**config.mk**
```make
export PLATFORM = asap7
export DESIGN_NAME = mux_rr_arbiter_flat
export DESIGN_NICKNAME = d
export VERILOG_FILES = /design/src/rtl/mux_rr_arbiter_pkg.sv /design/src/rtl/mux_rr_arbiter_if.sv /design/src/rtl/mux_rr_arbiter_pick.sv /design/src/rtl/mux_rr_arbiter.sv /design/src/flat_wrapper.sv
export SDC_FILE = /design/constraint.sdc
export NUM_CORES = 1
export LEC_CHECK = 0
export BUFFER_PORTS_ARGS = -buffer_cell BUFx4_ASAP7_75t_R
export CAP_MARGIN = 30
export CORE_MARGIN = 1
export CORE_UTILIZATION = 61
export CORNER = BC
export DETAILED_ROUTE_END_ITERATION = 10
export PLACE_DENSITY_LB_ADDON = 0.08
export SLEW_MARGIN = 30
export SYNTH_ARGS = -nofsm -noshare
export SYNTH_HDL_FRONTEND = slang
export SYNTH_HIERARCHICAL = 1
export SYNTH_MINIMUM_KEEP_SIZE = 0
export SYNTH_SLANG_ARGS = --single-unit
```
**constraint.sdc**
```tcl
# times in ps, capacitances in fF
create_clock -name clk -period 420 [get_ports clk]
set_input_delay 84 -clock clk [delete_from_list [all_inputs] [get_ports clk]]
set_output_delay 84 -clock clk [all_outputs]
set_load 2 [all_outputs]
```
**src/rtl/mux_rr_arbiter_pkg.sv**
```systemverilog
// Shared definitions for the round-robin arbiter in front of the 16:1 mux:
// FSM state encoding, requester/select widths, default hold limit and a
// one-hot decode helper.
package mux_arb_pkg;

    localparam int N_REQ        = 16;
    localparam int SEL_W        = 4;
    localparam int MAX_HOLD_DEF = 8;
    localparam int CNT_W_DEF    = 4;

    typedef enum logic [1:0] {
        IDLE = 2'd0,
        OWN  = 2'd1,
        GAP  = 2'd2
    } arb_state_e;

    // Decode an owner index into a one-hot grant vector (bit 0 is the MSB).
    function automatic logic [0:N_REQ-1] onehot(input logic [0:SEL_W-1] idx);
        logic [0:N_REQ-1] v;
        v      = '0;
        v[idx] = 1'b1;
        return v;
    endfunction

endpackage

```
**src/rtl/mux_rr_arbiter_if.sv**
```systemverilog
// Request/grant bundle between the requesting units (master side) and the
// arbiter (slave side).
interface mux_rr_arbiter_if;
    import mux_arb_pkg::*;

    logic [0:N_REQ-1] req;
    logic             done;
    logic [0:N_REQ-1] gnt;
    logic             gnt_valid;
    logic [0:SEL_W-1] sel;
    logic             timeout;

    modport master (
        output req,
        output done,
        input  gnt,
        input  gnt_valid,
        input  sel,
        input  timeout
    );

    modport slave (
        input  req,
        input  done,
        output gnt,
        output gnt_valid,
        output sel,
        output timeout
    );

endinterface

```
**src/rtl/mux_rr_arbiter_pick.sv**
```systemverilog
// Rotating-priority encoder: finds the first set request at or after ptr,
// wrapping modulo 16. Purely combinational.
module rr_pick16
    import mux_arb_pkg::*;
(
    input  logic [0:N_REQ-1] req,
    input  logic [0:SEL_W-1] ptr,
    output logic             found,
    output logic [0:SEL_W-1] idx
);

    logic [0:N_REQ-1] rot_s;
    logic [0:SEL_W-1] first_s;

    // Rotate the request vector so that position 0 corresponds to ptr.
    always_comb begin
        rot_s = '0;
        for (int j = 0; j < N_REQ; j++) begin
            rot_s[j] = req[SEL_W'(ptr + SEL_W'(j))];
        end
    end

    // Fixed-priority find-first on the rotated vector; lowest position wins.
    always_comb begin
        first_s = '0;
        found   = 1'b0;
        for (int j = N_REQ - 1; j >= 0; j--) begin
            if (rot_s[j]) begin
                first_s = SEL_W'(j);
                found   = 1'b1;
            end else begin
                first_s = first_s;
            end
        end
    end

    // Undo the rotation to get the absolute requester index.
    assign idx = first_s + ptr;

endmodule

```
**src/rtl/mux_rr_arbiter.sv**
```systemverilog
// Round-robin arbiter sharing the 16:1 mux among 16 requesters. An owner
// keeps the mux until done, until it drops its request, or until the hold
// limit expires; a one-cycle GAP separates successive owners so the mux
// output never switches directly between two owners.
module mux_rr_arbiter
    import mux_arb_pkg::*;
#(
    parameter int MAX_HOLD = MAX_HOLD_DEF,
    parameter int CNT_W    = CNT_W_DEF
) (
    input  logic              clk,
    input  logic              rst_n,
    mux_rr_arbiter_if.slave   bus
);

    arb_state_e       state_r,     state_s;
    logic [0:N_REQ-1] gnt_r,       gnt_s;
    logic             gnt_valid_r, gnt_valid_s;
    logic [0:SEL_W-1] sel_r,       sel_s;
    logic             timeout_r,   timeout_s;
    logic [0:SEL_W-1] ptr_r,       ptr_s;
    logic [CNT_W-1:0] cnt_r,       cnt_s;

    logic             found_s;
    logic [0:SEL_W-1] idx_s;
    logic             hold_hit_s;
    logic             release_s;

    rr_pick16 u_pick (
        .req   (bus.req),
        .ptr   (ptr_r),
        .found (found_s),
        .idx   (idx_s)
    );

    // Release conditions for the current owner (sel_r holds the owner index).
    always_comb begin
        hold_hit_s = (MAX_HOLD != 32'sd0) && (cnt_r == CNT_W'(MAX_HOLD - 1));
        release_s  = bus.done || !bus.req[sel_r] || hold_hit_s;
    end

    // Next-state and next-output logic for the IDLE/OWN/GAP sequencer.
    always_comb begin
        state_s     = state_r;
        gnt_s       = gnt_r;
        gnt_valid_s = gnt_valid_r;
        sel_s       = sel_r;
        timeout_s   = 1'b0;
        ptr_s       = ptr_r;
        cnt_s       = cnt_r;
        case (state_r)
            IDLE: begin
                if (found_s) begin
                    state_s     = OWN;
                    gnt_s       = onehot(idx_s);
                    gnt_valid_s = 1'b1;
                    sel_s       = idx_s;
                    cnt_s       = '0;
                end else begin
                    gnt_s       = '0;
                    gnt_valid_s = 1'b0;
                end
            end
            OWN: begin
                if (release_s) begin
                    state_s     = GAP;
                    gnt_s       = '0;
                    gnt_valid_s = 1'b0;
                    ptr_s       = sel_r + 4'd1;
                    // Pulse only when the hold limit was the sole cause.
                    timeout_s   = hold_hit_s && !bus.done && bus.req[sel_r];
                end else begin
                    cnt_s       = cnt_r + {{(CNT_W-1){1'b0}}, 1'b1};
                end
            end
            GAP: begin
                state_s     = IDLE;
                gnt_s       = '0;
                gnt_valid_s = 1'b0;
            end
            default: begin
                state_s     = IDLE;
                gnt_s       = '0;
                gnt_valid_s = 1'b0;
                cnt_s       = '0;
            end
        endcase
    end

    // State, pointer, counter and registered outputs; reset acts immediately.
    always_ff @(posedge clk or negedge rst_n) begin
        if (!rst_n) begin
            state_r     <= IDLE;
            gnt_r       <= '0;
            gnt_valid_r <= 1'b0;
            sel_r       <= '0;
            timeout_r   <= 1'b0;
            ptr_r       <= '0;
            cnt_r       <= '0;
        end else begin
            state_r     <= state_s;
            gnt_r       <= gnt_s;
            gnt_valid_r <= gnt_valid_s;
            sel_r       <= sel_s;
            timeout_r   <= timeout_s;
            ptr_r       <= ptr_s;
            cnt_r       <= cnt_s;
        end
    end

    assign bus.gnt       = gnt_r;
    assign bus.gnt_valid = gnt_valid_r;
    assign bus.sel       = sel_r;
    assign bus.timeout   = timeout_r;

endmodule
```
**src/flat_wrapper.sv**
```systemverilog
// flat-port wrapper written by rule: the top's interface ports become plain ports
module mux_rr_arbiter_flat import mux_arb_pkg::*;
#(
    parameter int MAX_HOLD = MAX_HOLD_DEF,
    parameter int CNT_W    = CNT_W_DEF
)
  (clk, rst_n, bus_req, bus_done, bus_gnt, bus_gnt_valid, bus_sel, bus_timeout);
  mux_rr_arbiter_if bus_i ();
  input  logic clk;
  input  logic rst_n;
  input wire logic [$bits(bus_i.req)-1:0] bus_req;
  input wire logic [$bits(bus_i.done)-1:0] bus_done;
  output wire logic [$bits(bus_i.gnt)-1:0] bus_gnt;
  output wire logic [$bits(bus_i.gnt_valid)-1:0] bus_gnt_valid;
  output wire logic [$bits(bus_i.sel)-1:0] bus_sel;
  output wire logic [$bits(bus_i.timeout)-1:0] bus_timeout;
  assign bus_i.req = bus_req;
  assign bus_i.done = bus_done;
  assign bus_gnt = bus_i.gnt;
  assign bus_gnt_valid = bus_i.gnt_valid;
  assign bus_sel = bus_i.sel;
  assign bus_timeout = bus_i.timeout;
  mux_rr_arbiter #(.MAX_HOLD(MAX_HOLD), .CNT_W(CNT_W)) u_core (.clk(clk), .rst_n(rst_n), .bus(bus_i));
endmodule
```
==> After elaboration in Yosys (flattened, before gate mapping) <==
Cells that the tools add are included.
{ "classes": {"n_lt_le_gt_ge": 19, "n_mux": 99, "n_addsub": 18, "n_eq_ne": 6, "n_bitwise": 19, "n_reduce_logical": 12} }
{ "ops": {"columns": ["operator", "n"], "rows": [
  ["$ge 5x5->1 const B", 18],
  ["$not 4->5", 18],
  ["$mux 4", 18],
  ["$bmux 1 s4", 17],
  ["$mux 1", 55],
  ["$add 4x4->4 const B", 8],
  ["$mux 16", 2],
  ["$pmux 16 s2", 1],
  ["$add 4x3->4 const B", 4],
  ["$add 4x1->4 const B", 3],
  ["$pmux 4 s3", 1],
  ["$add 4x2->4 const B", 2],
  ["$reduce_and 2->1", 3],
  ["$lt 5x1->1 const B", 1],
  ["$add 4x4->4", 1],
  ["$demux 1 s4", 1],
  ["$eq 4x3->1 const B", 1],
  ["$mux 2", 2],
  ["$ne 2x1->1 const B", 2],
  ["$pmux 2 s2", 1],
  ["$logic_and 1x1->1", 3],
  ["$reduce_and 3->1", 1],
  ["$eq 2x1->1 const B", 1],
  ["$eq 2x2->1 const B", 1],
  ["other kinds (6)", 8]
]} }
{ "word_totals": {"word_cells": 180, "in_bits": 19, "register_bits": 32} }

==> Longest topological paths before layout <==
Gate-level depths: netlist (run 1).
{ "logic_depth": {"ltp_word": 29, "depth_mapped": 17, "ltp_nobuf": 15} }

==> By module <==
Netlist (run 1), hierarchy kept.
{ "by_module_without_submodules": {"columns": ["module", "area_per_inst_um2", "cells_per_inst", "n_inst"], "rows": [
  ["rr_pick16", 29.495, 241, 1],
  ["mux_rr_arbiter", 27.410, 188, 1]
]} }

==> Worst setup path after synthesis (run 1) <==
Ideal clock, no wire load.
{ "synth_timing": {"path_type": "input to register", "start": "in bus_req[8]", "end": "reg u_core.gnt_r, in the netlist u_core/bus.gnt[2]", "required_time_ps": 404.7, "path_stages": 13, "n_path_buf": 0, "slack_ps": 21.8, "arrival_time_ps": 383.0, "path_cell_list": "AND2x2 > AO211x2 > OA211x2 > OR3x1 > AO22x1 > AO221x1 > OA21x2 > OR2x2 > FAx1 > INVx1 > OR3x1 > OR3x1 > OAI21x1"} }
{ "synth_via": {"elab_chain_len": 27} }
{ "synth_lines": {"columns": ["element", "line_no", "source"], "rows": [
  ["start, declared", "flat_wrapper.sv:11", "input wire logic [$bits(bus_i.req)-1:0] bus_req;"],
  ["$bmux 1 s4", "mux_rr_arbiter_pick.sv:19", "rot_s[j] = req[SEL_W'(ptr + SEL_W'(j))];"],
  ["$mux 1 (not written as such) (2 in a row)", "mux_rr_arbiter_pick.sv:19", null],
  ["$mux 4 (15 in a row)", "mux_rr_arbiter_pick.sv:28", "if (rot_s[j]) begin"],
  ["$mux 4 (*)", "mux_rr_arbiter_pick.sv:28", null],
  ["$add 4x4->4 (*)", "mux_rr_arbiter_pick.sv:38", "assign idx = first_s + ptr;"],
  ["net u_core.idx_s (one bit)", "mux_rr_arbiter.sv:25", "logic [0:SEL_W-1] idx_s;"],
  ["$not 4->5 (not written as such) (*)", "mux_rr_arbiter_pkg.sv:21", "v[idx] = 1'b1;"],
  ["$ge 5x5->1 (not written as such) / $lt 5x1->1 (equally long branches)", "mux_rr_arbiter_pkg.sv:21", null],
  ["$logic_and 1x1->1 (not written as such)", "mux_rr_arbiter_pkg.sv:21", null],
  ["$mux 1 (not written as such)", "mux_rr_arbiter_pkg.sv:21", null],
  ["$demux 1 s4 (*)", "mux_rr_arbiter_pkg.sv:21", null],
  ["$mux 16 (*)", "mux_rr_arbiter.sv:53", "if (found_s) begin"],
  ["$pmux 16 s2 (*)", "mux_rr_arbiter.sv:51", "case (state_r)"],
  ["end signal, assigned", "mux_rr_arbiter.sv:102", "gnt_r <= gnt_s;"],
  ["end, declared", "mux_rr_arbiter.sv:17", "logic [0:N_REQ-1] gnt_r, gnt_s;"]
]} }
The timed path passes the listed nets; every way through them passes the cells marked *. The select of a mux whose other input is x is not followed.
A chain may end at the register's enable or synchronous reset.

==> Final worst setup path (run 1) <==
{ "layout_timing": {"start": "reg u_core/ptr_r[2] (netlist name)", "end": "reg u_core.gnt_r, in the netlist u_core/bus.gnt[11]"} }
{ "layout_via": {"elab_chain_len": 29} }
{ "layout_lines": {"columns": ["element", "line_no", "source"], "rows": [
  ["start, declared", "mux_rr_arbiter.sv:21", "logic [0:SEL_W-1] ptr_r, ptr_s;"],
  ["start signal, assigned", "mux_rr_arbiter.sv:106", "ptr_r <= ptr_s;"],
  ["$add 4x4->4", "mux_rr_arbiter_pick.sv:19", null],
  ["$not 4->5 (not written as such)", "mux_rr_arbiter_pick.sv:19", null],
  ["$bmux 1 s4", "mux_rr_arbiter_pick.sv:19", null],
  ["$mux 1 (not written as such) (2 in a row)", "mux_rr_arbiter_pick.sv:19", null],
  ["$mux 4 (16 in a row)", "mux_rr_arbiter_pick.sv:28", null],
  ["$add 4x4->4 (*)", "mux_rr_arbiter_pick.sv:38", null],
  ["net u_core.idx_s (one bit)", "mux_rr_arbiter.sv:25", null],
  ["$not 4->5 (not written as such) (*)", "mux_rr_arbiter_pkg.sv:21", null],
  ["$ge 5x5->1 (not written as such) / $lt 5x1->1 (equally long branches)", "mux_rr_arbiter_pkg.sv:21", null],
  ["$logic_and 1x1->1 (not written as such)", "mux_rr_arbiter_pkg.sv:21", null],
  ["$mux 1 (not written as such)", "mux_rr_arbiter_pkg.sv:21", null],
  ["$demux 1 s4 (*)", "mux_rr_arbiter_pkg.sv:21", null],
  ["$mux 16 (*)", "mux_rr_arbiter.sv:53", null],
  ["$pmux 16 s2 (*)", "mux_rr_arbiter.sv:51", null]
]} }
Marks and branches as above.

==> results of run 1 <==
final cells by class:
cell class / instances / area [µm²] / area share
clock buffer: 6 / 0.5978 / 0.009365
clock inverter: 2 / 0.1604 / 0.002513
inverter: 51 / 2.391 / 0.03746
multi-input combinational: 320 / 39.42 / 0.6176
sequential: 32 / 12.13 / 0.1900
tap: 70 / 2.041 / 0.03198
tie: 32 / 1.400 / 0.02193
timing repair buffer: 58 / 5.686 / 0.08908
metal layers:
| layer | share of wire | up-vias |
|---|---|---|
| M5 | 0.0096 | 0 |
| M4 | 0.11 | 21 |
| M3 | 0.50 | 295 |
| M6 | 0 | 0 |
| M7 | 0 | - |
| M2 | 0.38 | 2424 |
| M1 | - | 1660 |
cell families after synthesis:
family	after synthesis	share of synthesized area
AO/OA/AOI/OAI	152	0.3846
AND/OR/NAND/NOR	146	0.2447
buffers and inverters	76	0.09326
flip-flops	32	0.2132
XOR/XNOR	21	0.05995
adder cells (fa/ha/maj)	1	0.003587
other	1	0.0007686
cell usage after synthesis (2+ instances only):
library cell,count
DFFASRHQNx1,32
BUFx6f,7
OA211x2,21
XNOR2x1,3
BUFx12f,2
OAI22x1,14
INVx3,3
AOI211x1,15
NAND2x1,30
AND4x1,2
AND5x1,2
AND3x1,15
AND2x2,30
AO21x1,24
AO221x1,6
AOI22x1,10
OAI21x1,7
NOR3x1,10
OA21x2,14
AO22x1,5
BUFx2,6
XNOR2x2,15
AO211x2,25
NOR2x1,7
NAND3x1,3
AOI21x1,5
XOR2x2,3
OA221x2,2
BUFx3,7
INVx2,3
BUFx4f,3
INVx1,45
OA33x2,2
OR2x2,9
OR3x1,34
placed cells by master, fill, tap and decap left out, types with 3 or more instances in the layout:
master,netlist,final
NAND2x1,30,30
OA211x2,21,21
OR3x1,34,34
AND2x2,30,30
AND3x1,15,15
NAND3x1,3,3
AOI21x1,5,5
AOI22x1,10,10
NOR2x1,7,7
XNOR2x2,15,15
INVx3,3,3
INVx2,3,4
XOR2x2,3,3
OAI22x1,14,14
INVx1,45,44
TIEHIx1,1,32
AO21x1,24,24
NOR3x1,10,10
AO211x2,25,25
BUFx3,7,17
BUFx2,6,5
OAI21x1,7,7
BUFx4,0,40
XNOR2x1,3,3
AO221x1,6,6
AOI211x1,15,15
AO22x1,5,5
DFFASRHQNx1,32,32
OR2x2,9,9
OA21x2,14,14
repair_timing:
item / 4_1_cts / 5_1_grt
hold buffers: 0 / 0
resized for setup: 0 / 3
setup endpoints to repair: 0 / 10
setup buffers: 0 / 0
worst max-delay path, stage by stage, from the launching register on:
cell and delay, ps:
DFFASRHQNx1 43, INVx1 24, INVx2 31, OA211x2 45, OA33x2 33, OA211x2 33
OA211x2 27, OA211x2 23, OR3x1 20, AO32x1 26, XNOR2x1 22, INVx1 13
OR3x1 31, OAI22x1 15
through the flow:
stage	hold WS, ps	instances	area, µm²
finish	38.24	571	63.83
global route	40.26	571	63.83
CTS	38.45	571	63.77
detailed placement	38.26	563	63.01
global placement	38.07	563	63.01
floorplan	36.87	460	58.26
state kept, by name, summed over array words and instances, names as in the netlist:
name and flops:
u_core/bus.gnt 16, u_core/bus.sel 4, u_core/cnt_r 4, u_core/ptr_r 4, u_core/state_r 2, u_core/bus.gnt_valid 1
u_core/bus.timeout 1
final timing paths:
path                                                        from                          endpoint  slack, ps  cells past startpoint
max in group asynchronous                                  rst_n       u_core/cnt_r[1]$_DFFE_PN0P_        349                      1
worst max-delay path                 u_core/ptr_r[2]$_DFFE_PN0P_    u_core/bus.gnt[11]$_DFFE_PN0P_         15                     13
worst min register to register  u_core/bus.gnt_valid$_DFFE_PN0P_  u_core/bus.gnt_valid$_DFFE_PN0P_         38                      1
min in group asynchronous                                  rst_n    u_core/bus.gnt[13]$_DFFE_PN0P_         50                      1
worst max register to register       u_core/ptr_r[2]$_DFFE_PN0P_    u_core/bus.gnt[11]$_DFFE_PN0P_         15                     13
worst min-delay path            u_core/bus.gnt_valid$_DFFE_PN0P_  u_core/bus.gnt_valid$_DFFE_PN0P_         38                      1
==> results by group, run 1 <==
Outcome
  • Status: finished, final reports clean

Job
  • Max cap viols: 0

Clock network
  • Worst skew pair latency: 38 ps
  • Clock Tree Buf Depth: 2
  • TritonCTS Buffers: 5
  • Clk sinks: 32
  • CTS tree: built
  • Root buf cell: BUFx2
  • H-tree depth: 2
  • CTS clock-pin slew for the worst setup and hold paths: 24 ps

Floorplan
  • Initial Utilization: 0.6265
  • Die ar.: 135.9 µm²
  • Number of I/O pins: 41
  • CORE AREA: 90.83 µm²
  • Die Y-Extent: 11.66 µm
  • Die Wd: 11.66 µm
  • Std-Cell Rows: 35

STA
  • Actual slew at the worst max-slew pin: 173.3 ps
  • Setup TNS: 0 ps
  • Final min period: 404.5 ps
  • RSZ-0062 raised after global routing: false
  • Slew HR: 0.4586
  • Max-slew violations: 0
  • Endpoints failing setup: 0
  • Final worst slack: 15.47 ps
  • Fmax: 2472 MHz
  • Final Skew: 3.412 ps
  • Period utilisation layout: 0.9632
  • Final hold vios: 0

Global route
  • M3 usage: 0.2158
  • GRT Residual Overflow: 0
  • Gr busiest metal: M2
  • M4 Track Usage GR: 0.02247
  • GRT M2 Usage: 0.2462
  • Vias in the first global route: 3,859
  • Largest net degree at the start of global routing: 33
  • Gr usage total: 0.1023
  • First-pass GRT wire length: 1838 µm

Synth
  • Ys flop type: DFFASRHQNx1
  • Yosys top cell area share: 0.2132
  • Area contributors post-synth: DFFASRHQNx1 (21%), AO211x2 (10%), OR3x1 (5.2%), AND2x2 (4.6%), AOI211x1 (4.6%)
  • Synth unique cells: 43
  • Asr flop ratio synth: 1.000
  • Sequential area share after synthesis: 0.2132
  • Synth Cell Area: 56.91 µm²
  • Post-Synthesis Cells: 429
  • Mean Syn Cell Area: 0.1326 µm²
  • Seq cells post-synth: 32
  • Warning count from the yosys run: 34
  • Cell type with the largest total area after synthesis: DFFASRHQNx1

Setup path
  • Setup CP Type: register to register
  • Critical Path AT: 429 ps
  • Startpoint types: register
  • Crit path capture type: register
  • Critical Path RT: 445 ps
  • CP Max Fanout: 16

Final layout
  • Utilization after layout: 0.7027
  • Inserted Diodes: 0
  • Fill cells: 475
  • Area grow syn2layout: 12.17%
  • Share of layout cells above drive strength 1: 0.3932
  • Nets@finish: 520

Route
  • M2 wire length: 432 µm
  • DR vias: 4,400
  • Final Routed Wirelength: 1143 µm
  • Drt via density: 7.706
  • Post-DR wirelength/cell: 2.002 µm
  • Wire length on M4: 123 µm
  • Drt drc: 0
  • Detailed Route Iter0 Violations: 98
  • ANT nets after route: 0
  • Pre-antenna DRT Iters: 4
  • M3 routed WL: 576 µm

Placed design
  • Pre-CTS setup slack: 6.379 ps
  • Dpl hpwl: 958.1 µm
  • Port Buffers: 40
  • Placer's final routability congestion estimate: 0.5516

Worst hold path
  • Hold Path Class: register to register
Power of run 1 is not shown: default switching activity piles up to over one toggle a cycle in this logic, so the estimate is an artifact.
==> inputs of run 2 (changes only) <==
- SETUP_SLACK_MARGIN: not set -> 50.0
==> run 2 against run 1 <==
  * Via count up 2.6%
  * Design area up 5.9%
  * Count of clock-buffer cells in the layout unchanged
==> results by group, run 2 (synthesis results as in run 1) <==
Clock network
  • H-tree depth: 2
  • Clock Tree Buf Depth: 2
  • CTS clock-pin slew for the worst setup and hold paths: 25 ps
  • Root buf cell: BUFx2
  • CTS tree: built
  • TritonCTS Buffers: 5
  • Worst skew pair latency: 38 ps
  • Clk sinks: 32

Placed design
  • Port Buffers: 40
  • DP Cell Count: 559
  • Placer's final routability congestion estimate: 0.5887
  • Dpl hpwl: 945.7 µm
  • Pre-CTS setup slack: 8.949 ps

Floorplan
  • Number of I/O pins: 41
  • CORE AREA: 90.83 µm²
  • Die Wd: 11.66 µm
  • Std-Cell Rows: 35
  • Die Y-Extent: 11.66 µm
  • Initial Utilization: 0.6265
  • Die ar.: 135.9 µm²

Route
  • Drt via density: 7.552
  • Pre-antenna DRT Iters: 3
  • DR vias: 4,516
  • Post-DR wirelength/cell: 2.000 µm
  • ANT nets after route: 0
  • Detailed Route Iter0 Violations: 142
  • Drt drc: 0
  • Final Routed Wirelength: 1196 µm

STA
  • Setup TNS: 0 ps
  • Max-slew violations: 0
  • Actual slew at the worst max-slew pin: 175.7 ps
  • Final worst slack: 30.50 ps
  • Endpoints failing setup: 0
  • Final hold vios: 0
  • Period utilisation layout: 0.9274
  • Final Skew: 2.924 ps
  • Slew HR: 0.4510
  • Final min period: 389.5 ps
  • Fmax: 2567 MHz
  • RSZ-0062 raised after global routing: true

Final layout
  • Seq. cell area: 12.13 µm²
  • Largest register FFs: 16
  • Commonest non-fill, non-tap cell in the layout: BUFx4
  • Nets@finish: 547
  • Share of layout cells above drive strength 1: 0.4527
  • Inserted Diodes: 0
  • Most frequent cells in the layout: BUFx4 (40), INVx1 (39), BUFx3 (33)
  • Fill cells: 491
  • Finished Layout Cells: 598
  • Area of the multi-input gates: 40.05 µm²
  • Area grow syn2layout: 18.78%

Setup path
  • Critical Path AT: 414 ps
  • Crit path capture type: register
  • Reg2reg setup slack: 30 ps
  • CP Max Fanout: 6
  • Critical Path RT: 445 ps
  • Startpoint types: register
  • Setup CP Type: register to register

Global route
  • First-pass GRT wire length: 1928 µm
  • Gr usage total: 0.1082
  • Largest net degree at the start of global routing: 33
  • GRT Residual Overflow: 0
  • Vias in the first global route: 4,067

Job
  • Max cap viols: 0

Outcome
  • Status: finished, final reports clean

Worst hold path
  • Hold Path Class: register to register
[run 2: changes by cell type in the layout (fill, tap and decap cells not counted), sizes merged]
cell / previous run / this run
BUF: 64 / 91
[run 2: cell type report]
type / count / share of cell area
multi-input cells: 320 / 0.5925
inverters: 51 / 0.03775
clock inverters: 2 / 0.002373
repair buffers: 85 / 0.1281
tie cells: 32 / 0.02071
clock buffers: 6 / 0.008844
well taps: 70 / 0.03020
flip-flops and latches: 32 / 0.1795
[run 2: worst paths after layout]
check,startpoint,end,cells after the start
setup / recovery,u_core/ptr_r[3]$_DFFE_PN0P_,u_core/bus.gnt[10]$_DFFE_PN0P_,16
hold / removal,u_core/bus.gnt[6]$_DFFE_PN0P_,u_core/bus.gnt[6]$_DFFE_PN0P_,1
setup reg to reg,u_core/ptr_r[3]$_DFFE_PN0P_,u_core/bus.gnt[10]$_DFFE_PN0P_,16
hold reg to reg,u_core/bus.gnt[6]$_DFFE_PN0P_,u_core/bus.gnt[6]$_DFFE_PN0P_,1
max in group asynchronous,rst_n,u_core/cnt_r[2]$_DFFE_PN0P_,1
min in group asynchronous,rst_n,u_core/bus.gnt[1]$_DFFE_PN0P_,1
[run 2: routing by layer]
layer | track usage | vias up | wire, µm
M1 | - | 1713 | -
M2 | 0.2579 | 2452 | 417
M3 | 0.2212 | 325 | 601
M4 | 0.03192 | 26 | 157
M5 | 0.01347 | 0 | 19
M6 | 0 | 0 | 0
M7 | 0 | - | 0
[run 2: critical path, cell delays in order, from the launching register on]
cell	delay, ps
DFFASRHQNx1	48
INVx3	16
OR3x2	35
XNOR2x1	21
OR3x1	22
OA211x2	29
OA211x2	27
OA211x2	26
OA21x2	19
BUFx3	13
OAI22x1	9
AO32x1	23
XNOR2x1	24
INVx1	14
BUFx3	16
OR3x1	22
OAI21x1	6
[run 2: repair_timing]
| item | 4_1_cts | 5_1_grt |
|---|---|---|
| pin swaps | 24 | 21 |
| cloned | 1 | 0 |
| gates resized for setup | 27 | 7 |
| endpoints found under the setup margin | 18 | 19 |
| setup buffers | 23 | 7 |
| hold buffers | 0 | 0 |
[run 2: metrics by stage]
| step | util | area (µm²) | hold WS (ps) |
|---|---|---|---|
| final | 0.7441 | 67.59 | 38.15 |
| after global routing | 0.7441 | 67.59 | 39.35 |
| after CTS | 0.7353 | 66.79 | 38.41 |
| after detailed placement | 0.6947 | 63.10 | 38.21 |
| after global placement | 0.6947 | 63.10 | 38.05 |
| after floorplan | - | 58.47 | 36.88 |
Power of run 2 is left out for the same reason.
==> inputs of run 3 (changes only) <==
- CORE_UTILIZATION: 61 -> 65
- clock period: 420 -> 470 ps (I/O delays scaled with it)
==> run 3 against run 2 <==
  * Cell count shrank 6.4%
  * Wire length shrank 3.4%
  * Design area shrank 6.6%
  * Non-clock buffer count shrank 36
  * Global-route usage grew 0.32 points
  * Count of clock-buffer cells in the layout grew 1
  * Sequential share of layout area grew 1.3 points
  * Via count shrank 2.8%
  * Maximum frequency shrank 4.5%
  * Worst setup slack gained 32 ps
  * Die area shrank 5.1%
  * Core utilization shrank 0.35 points
  * Highest routed layer unchanged
==> results by group, run 3 (synthesis results as in run 1) <==
Outcome
  • Status: finished, final reports clean

Global route
  • Gr usage total: 0.1114
  • First-pass GRT wire length: 1850 µm
  • Vias in the first global route: 3,878
  • GRT Residual Overflow: 0
  • Largest net degree at the start of global routing: 33

Placed design
  • Dpl hpwl: 958.7 µm
  • Port Buffers: 40
  • Placer's final routability congestion estimate: 0.5664

Setup path
  • Reg2reg setup slack: 62 ps
  • Startpoint types: register
  • Critical path's slowest cell: DFFASRHQNx1
  • Critical Path AT: 430 ps
  • Critical Path RT: 492 ps
  • Worst Path Buf+Inv: 3
  • Highest cell delay on the worst timing path: 45 ps
  • CP Max Fanout: 12
  • Crit path capture type: register
  • Delay-heaviest family, CP: compound AO/OA/AOI/OAI gates
  • Setup CP Type: register to register
  • CP dominant cell by count: OA211x2
  • Crit-path cells: INVx2 > BUFx6f > OR3x2 > XNOR2x1 > OR3x1 > OA211x2 > OA211x2 > OA211x2 > OA211x2 > OR3x1 > AO32x1 > XNOR2x1 > INVx1 > OR3x1 > OAI22x1

STA
  • Max-slew violations: 0
  • Period utilisation layout: 0.8675
  • Final hold vios: 0
  • Fmax: 2453 MHz
  • Hold Worst Slack: 38.43 ps
  • Final min period: 407.7 ps
  • Slew HR: 0.4474
  • Endpoints failing setup: 0
  • Actual slew at the worst max-slew pin: 176.8 ps
  • Final Skew: 3.304 ps
  • Setup TNS: 0 ps
  • RSZ-0062 raised after global routing: false

Clock network
  • Root buf cell: BUFx2
  • Clk sinks: 32
  • Clock Tree Buf Depth: 2
  • CTS tree: built
  • Worst skew pair latency: 37 ps
  • H-tree depth: 2
  • TritonCTS Buffers: 5
  • CTS clock-pin slew for the worst setup and hold paths: 22 ps

Final layout
  • Fill cells: 462
  • Commonest non-fill, non-tap cell in the layout: INVx1
  • Largest register FFs: 16
  • Area of the multi-input gates: 39.42 µm²
  • Share of layout cells above drive strength 1: 0.3862
  • Area grow syn2layout: 10.97%
  • Inserted Diodes: 0
  • Seq. cell area: 12.13 µm²
  • Most frequent cells in the layout: INVx1 (42), BUFx4 (40), OR3x1 (34)
  • Nets@finish: 511

Route
  • Drt via density: 7.839
  • Pre-antenna DRT Iters: 4
  • Detailed Route Iter0 Violations: 71
  • ANT nets after route: 0
  • DR vias: 4,390
  • Post-DR wirelength/cell: 2.063 µm
  • Final Routed Wirelength: 1155 µm
  • Drt drc: 0

Floorplan
  • Std-Cell Rows: 34
  • Die Wd: 11.36 µm
  • Die ar.: 129.0 µm²
  • Number of I/O pins: 41
  • Initial Utilization: 0.6674
  • Die Y-Extent: 11.36 µm
  • CORE AREA: 85.26 µm²

Job
  • Max cap viols: 0

Worst hold path
  • Hold Path Class: register to register
==> run 3: changes by cell type in the layout (fill, tap and decap cells not counted), moves of 3 or more <==
cell    before  now
OR3x1       29   34
AND2x2      25   30
BUFx3       33    6
INVx1       39   42
AND2x4       6    1
BUFx6f      10    2
OR3x2        6    1
==> run 3: repair_timing <==
item | CTS | global route
pin swaps | 0 | 2
setup buffers | 0 | 0
hold buffers | 0 | 0
endpoints found under the setup margin | 9 | 13
gates resized for setup | 2 | 6
gates cloned | 0 | 1
==> run 3: final cells by class <==
cell class | count | area share
tie cells | 32 | 0.02217
clock inverters | 1 | 0.001154
inverters | 51 | 0.03879
multi-input cells | 320 | 0.6243
well taps | 68 | 0.03140
flip-flops and latches | 32 | 0.1921
clock buffers | 7 | 0.01131
repair buffers | 49 | 0.07873
==> run 3: worst paths after layout <==
| kind | start | to | depth (start not counted) |
|---|---|---|---|
| min reg2reg | u_core/bus.gnt[2]$_DFFE_PN0P_ | u_core/bus.gnt[2]$_DFFE_PN0P_ | 1 |
| min | u_core/bus.gnt[2]$_DFFE_PN0P_ | u_core/bus.gnt[2]$_DFFE_PN0P_ | 1 |
| max in group asynchronous | rst_n | u_core/ptr_r[3]$_DFFE_PN0P_ | 1 |
| max reg2reg | u_core/ptr_r[2]$_DFFE_PN0P_ | u_core/bus.gnt[9]$_DFFE_PN0P_ | 15 |
| max | u_core/ptr_r[2]$_DFFE_PN0P_ | u_core/bus.gnt[9]$_DFFE_PN0P_ | 15 |
| min in group asynchronous | rst_n | u_core/bus.gnt[12]$_DFFE_PN0P_ | 1 |
==> run 3: per-stage QoR <==
step           setup slack (ps)  instance area, µm²  instances  utilization
4_1_cts                   55.93               62.96        559       0.7384
3_3_place_gp              47.12               62.14        551       0.7288
3_5_place_dp              43.32               62.14        551       0.7288
5_1_grt                   50.76               63.15        560       0.7406
6_report                  62.30               63.15        560       0.7406
2_1_floorplan             61.76               58.26        460            -
==> run 3: per-layer routing <==
layer / global-route usage / wire length, µm
M7: 0 / 0
M6: 0 / 0
M5: 0.01523 / 19
M4: 0.02843 / 136
M3: 0.2279 / 581
M2: 0.2691 / 418
Power of run 3 is left out for the same reason.
